`config.mk`:
```
export PLATFORM = ihp-sg13g2
export DESIGN_NAME = l2_bus_receiver
export DESIGN_NICKNAME = d
export VERILOG_FILES = /design/src/rtl/l2_bus_receiver.sv
export SDC_FILE = /design/constraint.sdc
export NUM_CORES = 1
export LEC_CHECK = 0
export ABC_AREA = 1
export ABC_CLOCK_PERIOD_IN_PS = 2450
export BUFFER_PORTS_ARGS = -buffer_cell sg13g2_buf_2
export CAP_MARGIN = 20
export CORE_MARGIN = 22
export CORE_UTILIZATION = 50
export DETAILED_ROUTE_END_ITERATION = 10
export PLACE_DENSITY = 0.72
export SYNTH_ARGS = -nofsm -noshare
export SYNTH_HDL_FRONTEND = slang
export SYNTH_SLANG_ARGS = --single-unit
export TNS_END_PERCENT = 100
```
`constraint.sdc`:
```
create_clock -name clk -period 2.45 [get_ports clk]
set_input_delay 0.49 -clock clk [delete_from_list [all_inputs] [get_ports clk]]
set_output_delay 0.49 -clock clk [all_outputs]
set_load 0.01 [all_outputs]
```
`src/rtl/l2_bus_receiver.sv`:
```
// L2 request receiver: merges L1 and snoop requests into one decoded FIFO; 1-cycle enqueue-to-head latency.
// Backpressure: readiness comes from registered occupancy only, and snoop wins the last free slot.
module l2_bus_receiver #(
  parameter int ADDR_WIDTH  = 32,
  parameter int OFFSET_BITS = 6,
  parameter int INDEX_BITS  = 14,
  parameter int DEPTH       = 4,
  localparam int TAG_BITS   = ADDR_WIDTH - INDEX_BITS - OFFSET_BITS,
  localparam int PTR_W      = $clog2(DEPTH),
  localparam int CNT_W      = PTR_W + 1
) (
  input  logic                   clk,
  input  logic                   reset,
  input  logic [ADDR_WIDTH-1:0]  l1_addr,
  input  logic [7:0]             l1_op,
  input  logic                   l1_valid,
  output logic                   l1_ready,
  input  logic [ADDR_WIDTH-1:0]  shared_addr,
  input  logic [7:0]             shared_op,
  input  logic                   shared_valid,
  output logic                   shared_ready,
  output logic                   req_valid,
  input  logic                   req_ready,
  output logic [2:0]             req_kind,
  output logic [TAG_BITS-1:0]    req_tag,
  output logic [INDEX_BITS-1:0]  req_index,
  output logic [OFFSET_BITS-1:0] req_offset,
  output logic                   req_is_snoop,
  output logic [CNT_W-1:0]       fifo_count,
  output logic                   illegal_op,
  output logic [7:0]             err_count
);

  localparam logic [7:0] OP_I = 8'h49;
  localparam logic [7:0] OP_R = 8'h52;
  localparam logic [7:0] OP_W = 8'h57;
  localparam logic [7:0] OP_M = 8'h4D;

  localparam logic [2:0] K_L1_READ  = 3'd0;
  localparam logic [2:0] K_L1_WRITE = 3'd1;
  localparam logic [2:0] K_SNP_INV  = 3'd2;
  localparam logic [2:0] K_SNP_RD   = 3'd3;
  localparam logic [2:0] K_SNP_WR   = 3'd4;
  localparam logic [2:0] K_SNP_RWIM = 3'd5;

  localparam logic [CNT_W-1:0] DEPTH_C = CNT_W'(DEPTH);

  typedef struct packed {
    logic [2:0]            kind;
    logic [ADDR_WIDTH-1:0] addr;
  } entry_t;

  entry_t           mem [DEPTH];
  logic [PTR_W-1:0] wr_ptr;
  logic [PTR_W-1:0] rd_ptr;
  logic [PTR_W-1:0] l1_slot;
  logic [CNT_W-1:0] free_slots;
  logic             rdy_en;

  logic       l1_legal, snp_legal;
  logic [2:0] l1_kind, snp_kind;
  logic       l1_acc, snp_acc, l1_enq, snp_enq, deq;
  logic [1:0] n_enq, n_ill;
  logic [8:0] err_sum;
  entry_t     head;

  // rdy_en holds readiness low for the first cycle after reset is released.
  assign free_slots   = DEPTH_C - fifo_count;
  assign shared_ready = rdy_en && !reset && (fifo_count < DEPTH_C);
  assign l1_ready     = rdy_en && !reset &&
                        ((free_slots >= CNT_W'(2)) ||
                         ((free_slots == CNT_W'(1)) && !shared_valid));

  always_comb begin
    l1_legal  = 1'b1;
    l1_kind   = K_L1_READ;
    snp_legal = 1'b1;
    snp_kind  = K_SNP_INV;
    case (l1_op)
      OP_R:    l1_kind = K_L1_READ;
      OP_W:    l1_kind = K_L1_WRITE;
      default: l1_legal = 1'b0;
    endcase
    case (shared_op)
      OP_I:    snp_kind = K_SNP_INV;
      OP_R:    snp_kind = K_SNP_RD;
      OP_W:    snp_kind = K_SNP_WR;
      OP_M:    snp_kind = K_SNP_RWIM;
      default: snp_legal = 1'b0;
    endcase
  end

  assign snp_acc = shared_valid && shared_ready;
  assign l1_acc  = l1_valid && l1_ready;
  assign snp_enq = snp_acc && snp_legal;
  assign l1_enq  = l1_acc && l1_legal;
  assign deq     = req_valid && req_ready;
  assign n_enq   = {1'b0, snp_enq} + {1'b0, l1_enq};
  assign n_ill   = {1'b0, snp_acc && !snp_legal} + {1'b0, l1_acc && !l1_legal};
  assign err_sum = {1'b0, err_count} + 9'(n_ill);
  // Snoop takes the first free slot; L1 lands behind it when both enqueue.
  assign l1_slot = snp_enq ? wr_ptr + PTR_W'(1) : wr_ptr;

  always_ff @(posedge clk) begin
    if (snp_enq) mem[wr_ptr]  <= '{kind: snp_kind, addr: shared_addr};
    if (l1_enq)  mem[l1_slot] <= '{kind: l1_kind, addr: l1_addr};
  end

  always_ff @(posedge clk) begin
    if (reset) begin
      wr_ptr     <= '0;
      rd_ptr     <= '0;
      fifo_count <= '0;
      err_count  <= '0;
      illegal_op <= 1'b0;
      rdy_en     <= 1'b0;
    end else begin
      wr_ptr     <= wr_ptr + PTR_W'(n_enq);
      rd_ptr     <= rd_ptr + PTR_W'(deq);
      fifo_count <= fifo_count + CNT_W'(n_enq) - CNT_W'(deq);
      err_count  <= (err_sum > 9'd255) ? 8'hFF : err_sum[7:0];
      illegal_op <= (n_ill != 2'd0);
      rdy_en     <= 1'b1;
    end
  end

  assign head         = mem[rd_ptr];
  assign req_valid    = (fifo_count != '0);
  assign req_kind     = head.kind;
  assign req_tag      = head.addr[ADDR_WIDTH-1 -: TAG_BITS];
  assign req_index    = head.addr[OFFSET_BITS +: INDEX_BITS];
  assign req_offset   = head.addr[OFFSET_BITS-1:0];
  assign req_is_snoop = (head.kind >= K_SNP_INV);

endmodule

```
==> impl_results.md, run 1 <==
- Outcome: complete, but fails checks
- Failing checks: max-fanout violations
- Initial antenna violation count: 0
- CTS resizes: 0
- Fill cell count: 1,535
- Clock Power Share: 0.382
- Final hold violation count: 0
- Area contributors post-synth: dfrbpq_1 52%, a22oi_1 12%, nand2_1 8.3%
- CP Launch Type: flop
- Synth Register Bits: 157
- Wire per inst: 25.39 um
- Comb pwr share: 0.144
- Placed instance area: 17,250 sq um
- N_diodes: 0
- Worst skew pair latency: 0.37 ns
- Number of CTS-inserted buffers: 49
- Switching part of the total: 0.2132
- Tapcells: 0
- Post-route cell area: 18,770 sq um
- Hold_buf cts: 0
- Worst Path Max Fanout: 8
- CTS Root Cell: buf_8
- Worst-margin pin slew: 0.2573 ns
- Sequential share of power: 0.474
- RSZ-0062 raised after global routing: no
- Ys Warns: 1
- Routability Congestion: 0.5611
- CTS Sinks: 157
- Drc violations: 0
- CP required: 1.96 ns
- Setup_tns: 0 ns
- Cell internal pwr: 5.770 mW
- Gate Count Post-Synth: 976
- Rel. slew slack: 0.8974
- Synth top area share: 0.5183
- Worst Path Arrival: 1.60 ns
- NetSw: 1.564 mW
- Metal4 WL post-DR: 1147 um
- Vias in the first global route: 7,831
- Fin crit period: 2.092 ns
- Leak pwr: 761.0 nW
- PD cells: 390.9 nW/um^2
- Detail Route Antenna Nets: 0
- Area occupied by multi-input gates: 5719 sq um
- Number of vias per cell: 5.720
- Setup bufs post-CTS: 0
- Vias: 7,728
- Slew Viols, Final: 0
- Syn_area_per_cell: 15.21 sq um
- Core box area: 29,230 sq um
- All-layer global routing usage: 0.09630
- Storage cell area: 7691 sq um
- Distinct cells, synth: 30
- Dominant cell type by area after synthesis: dfrbpq_1
- I/O pin count: 136
- Die width: 216.3 um
- Initial core utilization: 0.5079
- Top sig layer: Metal5
- Share of cells above drive strength 1: 0.1614
- List of most frequent post-synthesis cells: 170 x nand2_1, 162 x a22oi_1, 157 x dfrbpq_1
- Die Ht: 216.3 um
- Global-route wire length before repair: 52,580 um
- Hold Slack: 0.2915 ns
- WS Path Type: flop to output pin
- Hold WC Path Type: flop to flop
- CP Capture Type: output pin
- DP Wirelength: 26,720 um
- Wl on Metal2: 17,590 um
- Final period util: 0.8538
- I/O Buffers: 135
- Fin nets: 1,435
- Final setup vio count: 0
- Max clock buf depth: 3
- TritonCTS clock tree: built
- Skew final: 0.007094 ns
- Max-fanout violation count: 1
- CTS H-tree depth: 5
- Post-synthesis cell area: 14,850 sq um
- Max-Cap Viols: 0
- Remaining Overflow, GRT: 0
- Clock-pin slew on the worst setup and hold paths: 0.02 ns
- Largest net degree at the start of global routing: 17
- Seq/Total Area, Yosys: 0.5183
- Count leader, synth: nand2_1
- Iter 0 DRT Violations: 441
- Routed length on Metal3: 15,560 um
- Synth-to-Final Area Change: 26.41%
- Fmax: 478.0 MHz
- Top FF cell, synth: dfrbpq_1
- DRT Wirelength: 34,310 um
- Router iterations before antenna repair: 5
- FP Rows: 45
- Maximum VDD drop: 6320 uV
- Full die area: 46,790 sq um
-- layout by cell type (no fill, tap or decap), types with 7 or more instances in the layout --
| master | synthesis | final |
|---|---|---|
| nand2_1 | 170 | 170 |
| a22oi_1 | 162 | 162 |
| dfrbpq_1 | 157 | 157 |
| tiehi | 1 | 157 |
| buf_2 | 24 | 137 |
| inv_1 | 121 | 124 |
| o21ai_1 | 105 | 105 |
| buf_1 | 34 | 101 |
| a21oi_1 | 71 | 71 |
| nor2_1 | 35 | 35 |
| buf_8 | 6 | 33 |
| buf_16 | 0 | 16 |
| nor3_1 | 13 | 13 |
| nand3_1 | 10 | 10 |
| xnor2_1 | 8 | 8 |
| a21oi_2 | 8 | 8 |
| nand2_2 | 7 | 7 |
| nand2b_1 | 7 | 7 |
-- registers in the layout (all words and copies together) (netlist names) --
| name | count |
|---|---|
| rd_ptr | 2 |
| mem | 140 |
| illegal_op | 1 |
| wr_ptr | 2 |
| fifo_count | 3 |
| err_count | 8 |
| rdy_en | 1 |
-- through the flow --
stage,utilization,std cells,setup slack (ns),power (mW)
2_1_floorplan,-,1132,0.7194,4.069
3_3_place_gp,0.5900,1299,0.3075,4.547
3_5_place_dp,0.5900,1299,0.2561,4.562
4_1_cts,0.6420,1351,0.3525,7.362
5_1_grt,0.6420,1351,0.2109,7.609
6_report,0.6420,1351,0.3581,7.335
-- area by class of cell --
cell class,count,share of cell area
Clock inverter,3,0.0008702
Inverter,127,0.03838
Clock buffer,49,0.08015
Sequential cell,157,0.4098
Multi-Input combinational cell,620,0.3047
Timing Repair Buffer,238,0.1053
Tie cell,157,0.06072
-- power by group through the flow --
stage	Clock [mW]	Combinational (mW)	Sequential (mW)
5_1_grt	2.95	1.17	3.49
3_5_place_dp	0	1.06	3.51
6_report	2.80	1.05	3.48
4_1_cts	2.82	1.06	3.48
3_3_place_gp	0	1.05	3.50
2_1_floorplan	0	0.583	3.49
-- cells by family (layout without fill, tap and decap cells) --
| logic type | after synthesis | in the layout | share of synthesized area |
|---|---|---|---|
| AOI/OAI and AO/OA | 349 | 349 | 0.2364 |
| xor gates and xnor gates | 11 | 11 | 0.01076 |
| buffers and inverters | 198 | 417 | 0.09623 |
| DFF | 157 | 157 | 0.5183 |
| other | 1 | 157 | 0.0004891 |
| and+or+nand+nor | 260 | 260 | 0.1378 |
-- critical path, cell delays in order (launching register included) --
cell and delay (ns):
dfrbpq_1 0.26, buf_1 0.20, buf_1 0.23, buf_1 0.20
a21oi_1 0.11, a22oi_1 0.11, buf_2 0.12
-- path summary, 6_finish.rpt --
check | startpoint | endpoint | slack [ns] | depth (start not counted)
max | rd_ptr[0] | req_index[8] | 0.36 | 6
max reg2reg | fifo_count[2] | mem[0][0] | 0.70 | 9
min reg2reg | mem[1][8] | mem[1][8] | 0.29 | 2
min | mem[1][8] | mem[1][8] | 0.29 | 2
-- per-layer routing --
| metal | GRT usage | vias up |
|---|---|---|
| Metal5 | 0 | - |
| Metal4 | 0.0005627 | 2 |
| Metal3 | 0.1572 | 230 |
| Metal2 | 0.2361 | 3447 |
| Metal1 | - | 4049 |
(Power assumes the default switching activity.)
==> run 2: changes to the inputs <==
==> constraint.sdc (replaced) <==
create_clock -name clk -period 2.45 [get_ports clk]
set_input_delay 0.245 -clock clk [delete_from_list [all_inputs] [get_ports clk]]
set_output_delay 0.245 -clock clk [all_outputs]
set_load 0.01 [all_outputs]
==> run 2 against run 1 <==
Compared with the run above: the flow still finishes with violations (max-fanout violations); hold slack worse by 0.22 ns; sequential power hardly changed; via count is 0.53% higher; non-clock buffer count is 8 lower; total power hardly changed; core utilization hardly changed; final cell count is 0.59% lower; maximum frequency is 3.7% higher; register-to-register slack worse by 0.10 ns; count of clock-buffer cells in the layout stayed put; wire length is 0.66% lower; highest routed layer unchanged; worst setup slack better by 0.075 ns.
==> impl_results.md, run 2 (synthesis results as in run 1) <==
- Vias in the first global route: 8,001 (+2.2%)
- Reg2reg end: mem[3][18]
- Setup bufs post-CTS: 0 (unchanged)
- Post-route cell area: 18,760 sq um (about the same)
- Slew Viols, Final: 0 (unchanged)
- Tapcells: 0 (unchanged)
- Max clock buf depth: 3 (unchanged)
- Placed insts: 1,291 (-0.62%)
- RSZ-0062 raised after global routing: no
- All-layer global routing usage: 0.09589 (-0.0004101)
- Number of vias per cell: 5.785 (+1.1%)
- Hold_buf cts: 0 (unchanged)
- Max reg flops: 140 (unchanged)
- GRT Metal3 Usage: 0.1578 (+0.0006510)
- Maximum VDD drop: 4464 uV (-29%)
- Metal2 Use GR: 0.2332 (-0.002908)
- Worst-margin pin slew: 0.4043 ns (+0.1470 ns)
- I/O Buffers: 135 (unchanged)
- FP Rows: 45 (unchanged)
- Biggest regs: mem: 140 flops, err_count: 8 flops, fifo_count: 3 flops
- Largest net degree at the start of global routing: 17 (unchanged)
- Setup_tns: 0 ns (unchanged)
- Skew final: 0.006025 ns (-0.001070 ns)
- Metal4 Use GR: 0.0007503 (+0.0001876)
- Leak pwr: 763.1 nW (+0.28%)
- WS Path Type: flop to output pin
- Router iterations before antenna repair: 4 (-1)
- Detail Route Antenna Nets: 0 (unchanged)
- Hold Path Origin: reset
- Most common cell after layout, fill and taps aside: nand2_1
- Max-Cap Viols: 0 (unchanged)
- DRT Wirelength: 34,080 um (-0.66%)
- Final hold violation count: 0 (unchanged)
- Global-route wire length before repair: 52,630 um (about the same)
- Remaining Overflow, GRT: 0 (unchanged)
- CTS resizes: 0 (unchanged)
- Most frequent cells in the layout: 170 x nand2_1, 162 x a22oi_1, 157 x dfrbpq_1, 157 x tiehi, 152 x buf_2
- CP required: 2.20 ns (+0.24 ns)
- Full die area: 46,790 sq um (unchanged)
- Worst Reg-to-Reg Cells: 13 (+4)
- Fin crit period: 2.017 ns (-0.07478 ns)
- CTS H-tree depth: 5 (unchanged)
- Iter 0 DRT Violations: 433 (-1.8%)
- Core box area: 29,230 sq um (unchanged)
- PD cells: 391.0 nW/um^2 (about the same)
- Drc violations: 0 (unchanged)
- Hold Crit Depth: 2 (unchanged)
- N_diodes: 0 (unchanged)
- Fill cell count: 1,545 (+0.65%)
- Worst Path Max Fanout: 8 (unchanged)
- Flop-to-flop setup slack: 0.60 ns (-0.10 ns)
- CTS Sinks: 157 (unchanged)
- Die Ht: 216.3 um (unchanged)
- Die width: 216.3 um (unchanged)
- Global routing's busiest layer: Metal2
- Share of cells above drive strength 1: 0.1750 (+0.01362)
- Failing checks: max-fanout violations
- Worst skew pair latency: 0.37 ns (about the same)
- Synth-to-Final Area Change: 26.36% (about the same)
- I/O pin count: 136 (unchanged)
- Largest register by flop count: mem
- Fmax: 495.8 MHz (+3.7%)
- CTS Root Cell: buf_8
- Worst Path Arrival: 1.77 ns (+0.17 ns)
- Outcome: complete, but fails checks
- Fin nets: 1,427 (-0.56%)
- Rel. slew slack: 0.8388 (-0.05862)
- Initial antenna violation count: 0 (unchanged)
- Max-fanout violation count: 1 (unchanged)
- DP Wirelength: 26,410 um (-1.2%)
- Initial core utilization: 0.5079 (unchanged)
- Wire per inst: 25.38 um (about the same)
- Hold EP: rdy_en
- Non-Filler Instances: 1,343 (-0.59%)
- Routability Congestion: 0.5597 (-0.25%)
- Clock-pin slew on the worst setup and hold paths: 0.03 ns (about the same)
- TritonCTS clock tree: built
- Vias: 7,769 (+0.53%)
- Critical R2R Launch: fifo_count[0]
- Final period util: 0.8233 (-0.03052)
- Hold WC Path Type: input pin to flop
- Crit path from: rd_ptr[0]
- Number of CTS-inserted buffers: 49 (unchanged)
- Final Util: 0.6418 (about the same)
- CP Launch Type: flop
- Placed instance area: 17,240 sq um (about the same)
- CP Capture Type: output pin
- Final setup vio count: 0 (unchanged)
run 2: cell type report:
cell class / instances / area (sq um) / area share
sequential: 157 / 7691 / 0.4100
tie: 157 / 1139 / 0.06074
clock inverter: 3 / 16.33 / 0.0008705
multi-input combinational: 620 / 5719 / 0.3049
inverter: 127 / 720.3 / 0.03840
timing repair buffer: 230 / 1969 / 0.1049
clock buffer: 49 / 1504 / 0.08018
run 2: worst max-delay path: stages (launching register included):
cell,delay [ns]
dfrbpq_1,0.23
buf_2,0.16
buf_2,0.15
buf_1,0.17
buf_1,0.19
buf_1,0.20
a21oi_1,0.10
a22oi_1,0.10
buf_2,0.11
run 2: through the flow:
stage / power, mW / hold WS, ns / setup WS, ns
2_1_floorplan: 4.069 / 0.2686 / 0.9644
3_3_place_gp: 4.549 / 0.2813 / 0.4263
3_5_place_dp: 4.563 / 0.2853 / 0.3609
4_1_cts: 7.374 / 0.04620 / 0.4174
5_1_grt: 7.618 / 0.04671 / 0.2562
6_report: 7.335 / 0.07230 / 0.4329
run 2: layer usage:
layer / share of wire / wire, um / vias up
Metal5: 0.000088 / 3 / -
Metal3: 0.45 / 15420 / 209
Metal4: 0.036 / 1220 / 2
Metal2: 0.51 / 17440 / 3541
Metal1: - / - / 4017
run 2: worst max path at each step:
stage                               end  slack [ns]  cells after the start
after global routing       req_index[8]        0.26                      8
final                      req_index[8]        0.43                      8
after floorplan           fifo_count[2]        0.96                     14
after global placement       mem[3][18]        0.43                     14
after CTS                    req_tag[1]        0.42                      8
after detailed placement     mem[3][18]        0.36                     14
run 2: report_power, final:
part	switching (mW)	total (mW)	internal [mW]
combinational	0.642	1.05	0.409
sequential	0.0546	3.48	3.43
clock	0.864	2.80	1.94
==> run 3: changes to the inputs <==
- ABC_CLOCK_PERIOD_IN_PS: 2450 -> 1900
- clock period: 2.45 -> 1.9 ns (I/O delays scaled with it)
==> run 3 against run 2 <==
Compared with the run above: the run still ends with max-fanout violations unresolved; core utilization increased by 0.30 points; hold slack worse by 0.031 ns; die area unchanged; register-to-register slack lost 0.35 ns; worst setup slack got worse by 0.31 ns; total power rose by 29%; count of clock-buffer cells in the layout unchanged; flip-flop and latch count did not move; first-iteration DRC count decreased by 2.8%; critical path depth increased by 7; critical path type is now input pin to flop; critical endpoint is now mem[1][12].
==> impl_results.md, run 3 (synthesis results as in run 1) <==
- Global-route wire length before repair: 52,840 um (+0.40%)
- Core box area: 29,230 sq um (unchanged)
- DP Wirelength: 26,620 um (+0.80%)
- Critical path cell sequence: dlygate4sd3_1, buf_2, inv_8, nand2_2, nand2b_2, nor2_1, nand2_1, nor2_2, nand3_1, a21oi_2, nand2_2, buf_4, buf_1, nand2_1, nand2_1
- Largest register by flop count: mem
- Switching part of the total: 0.2143 (+0.001472)
- Flop-to-flop setup slack: 0.25 ns (-0.35 ns)
- Max-fanout violation count: 1 (unchanged)
- CTS Sinks: 157 (unchanged)
- Maximum VDD drop: 4288 uV (-3.9%)
- PD cells: 503.3 nW/um^2 (+29%)
- FP Rows: 45 (unchanged)
- Share of cells above drive strength 1: 0.1812 (+0.006232)
- Metal4 WL post-DR: 1079 um (-12%)
- Initial antenna violation count: 0 (unchanged)
- Post-route cell area: 18,850 sq um (+0.47%)
- Routability Congestion: 0.5564 (-0.59%)
- TritonCTS clock tree: built
- DRT Wirelength: 34,520 um (+1.3%)
- Fmax: 563.1 MHz
- CTS Root Cell: buf_8
- Max-Cap Viols: 0 (unchanged)
- CP Launch Type: input pin
- Worst-margin pin slew: 0.2312 ns (-0.1730 ns)
- Number of CTS-inserted buffers: 49 (unchanged)
- Die Ht: 216.3 um (unchanged)
- Setup_tns: 0 ns (unchanged)
- All-layer global routing usage: 0.09687 (+0.0009843)
- NetSw: 2.033 mW (+30%)
- N_diodes: 0 (unchanged)
- Clock-pin slew on the worst setup and hold paths: 0.02 ns (about the same)
- Synth-to-Final Area Change: 26.96%
- Worst skew pair latency: 0.37 ns (about the same)
- RSZ-0062 raised after global routing: no
- CP max stage cell: dlygate4sd3_1
- Clock Power Share: 0.382 (about the same)
- Vias in the first global route: 7,947 (-0.67%)
- Max reg flops: 140 (unchanged)
- CP peak stage delay: 0.36 ns (+0.13 ns)
- Number of vias per cell: 5.714 (-1.2%)
- Buf+Inv Stages, Crit Path: 5 (-1)
- Vias: 7,725 (-0.57%)
- Tapcells: 0 (unchanged)
- Placed instance area: 17,300 sq um (+0.38%)
- Hold Slack: 0.04091 ns (-0.03139 ns)
- Router iterations before antenna repair: 4 (unchanged)
- Die width: 216.3 um (unchanged)
- Fin crit period: 1.776 ns
- Iter 0 DRT Violations: 421 (-2.8%)
- Power, Total: 9.487 mW (+29%)
- Drc violations: 0 (unchanged)
- Leak pwr: 757.7 nW (-0.71%)
- Rel. slew slack: 0.9078 (+0.06901)
- Final period util: 0.9346
- Setup bufs post-CTS: 0 (unchanged)
- Final setup vio count: 0 (unchanged)
- Wire per inst: 25.53 um (+0.61%)
- WS Path Type: input pin to flop
- CTS H-tree depth: 5 (unchanged)
- CP Capture Type: flop
- Routed length on Metal3: 15,840 um (+2.7%)
- Max clock buf depth: 3 (unchanged)
- I/O pin count: 136 (unchanged)
- Fill cell count: 1,545 (unchanged)
- Detail Route Antenna Nets: 0 (unchanged)
- Most frequent CP cell: nand2_1
- Failing checks: max-fanout violations
- Remaining Overflow, GRT: 0 (unchanged)
- Outcome: complete, but fails checks
- Final Util: 0.6448 (+0.003042)
- Most frequent cells in the layout: 170 x nand2_1, 162 x a22oi_1, 160 x buf_2
- Slew Viols, Final: 0 (unchanged)
- Comb pwr share: 0.145 (+0.002)
- CP delay by family, top: simple AND/OR/NAND/NOR gates
- Full die area: 46,790 sq um (unchanged)
- I/O Buffers: 135 (unchanged)
- Biggest regs: mem: 140 flops, err_count: 8 flops, fifo_count: 3 flops
- Worst Path Max Fanout: 8 (unchanged)
- Sequential share of power: 0.473 (about the same)
- Cell internal pwr: 7.453 mW (+29%)
- Largest net degree at the start of global routing: 17 (unchanged)
- Fin nets: 1,436 (+0.63%)
- Wl on Metal2: 17,590 um (+0.91%)
- Initial core utilization: 0.5079 (unchanged)
- Skew final: 0.005375 ns (-0.0006496 ns)
- Most common cell after layout, fill and taps aside: nand2_1
- Final hold violation count: 0 (unchanged)
- Hold WC Path Type: input pin to flop
- Worst Path Arrival: 2.03 ns (+0.26 ns)
- CP required: 2.15 ns (-0.05 ns)
[run 3: changes by cell type in the layout (fill, tap and decap cells not counted)]
cell / delta
buf_1: -1
dlygate4sd3_1: +1
buf_4: +2
buf_8: -1
dfrbpq_2: +1
dfrbpq_1: -1
buf_2: +8
[run 3: worst min-delay path, cell delays in order]
cell and delay (ns):
buf_2 0.07, a22oi_1 0.06, nand2_1 0.03
[run 3: metrics by stage]
step	setup slack (ns)	cells
after floorplan	0.4678	1132
after global placement	0.04368	1299
after detailed placement	0.06244	1299
after CTS	0.07346	1352
after global routing	0.0003300	1352
final	0.1243	1352
[run 3: worst paths after layout]
check                      from    endpoint  cells past startpoint
hold reg to reg      mem[3][10]  mem[3][10]                      2
setup reg to reg  fifo_count[0]  mem[1][12]                     13
hold / removal       l1_addr[8]   mem[1][8]                      3
setup / recovery          reset  mem[1][12]                     15
[run 3: final cells by class]
class	instances	area (sq um)	area share
Sequential cell	157	7693	0.4082
Clock buffer	49	1504	0.07980
Inverter	127	720.3	0.03822
Tie cell	157	1139	0.06045
Multi-Input combinational cell	620	5719	0.3034
Timing Repair Buffer	239	2056	0.1091
Clock inverter	3	16.33	0.0008664
[run 3: timing repair]
action,4_1_cts,5_1_grt
hold buffers,1,0
endpoints found under the setup margin,0,23
hold endpoints to repair,1,0
resized for setup,0,4
[run 3: layer usage]
layer,share of wire,global-route usage
Metal2,0.51,0.2349
Metal3,0.46,0.1599
Metal4,0.031,0.0009379
Metal5,0,0
[run 3: power by group through the flow]
stage / registers, mW / clock network, mW / logic (mW)
2_1_floorplan: 4.49 / 0 / 0.752
3_3_place_gp: 4.51 / 0 / 1.37
3_5_place_dp: 4.52 / 0 / 1.38
4_1_cts: 4.49 / 3.66 / 1.39
5_1_grt: 4.50 / 3.83 / 1.53
6_report: 4.49 / 3.62 / 1.38
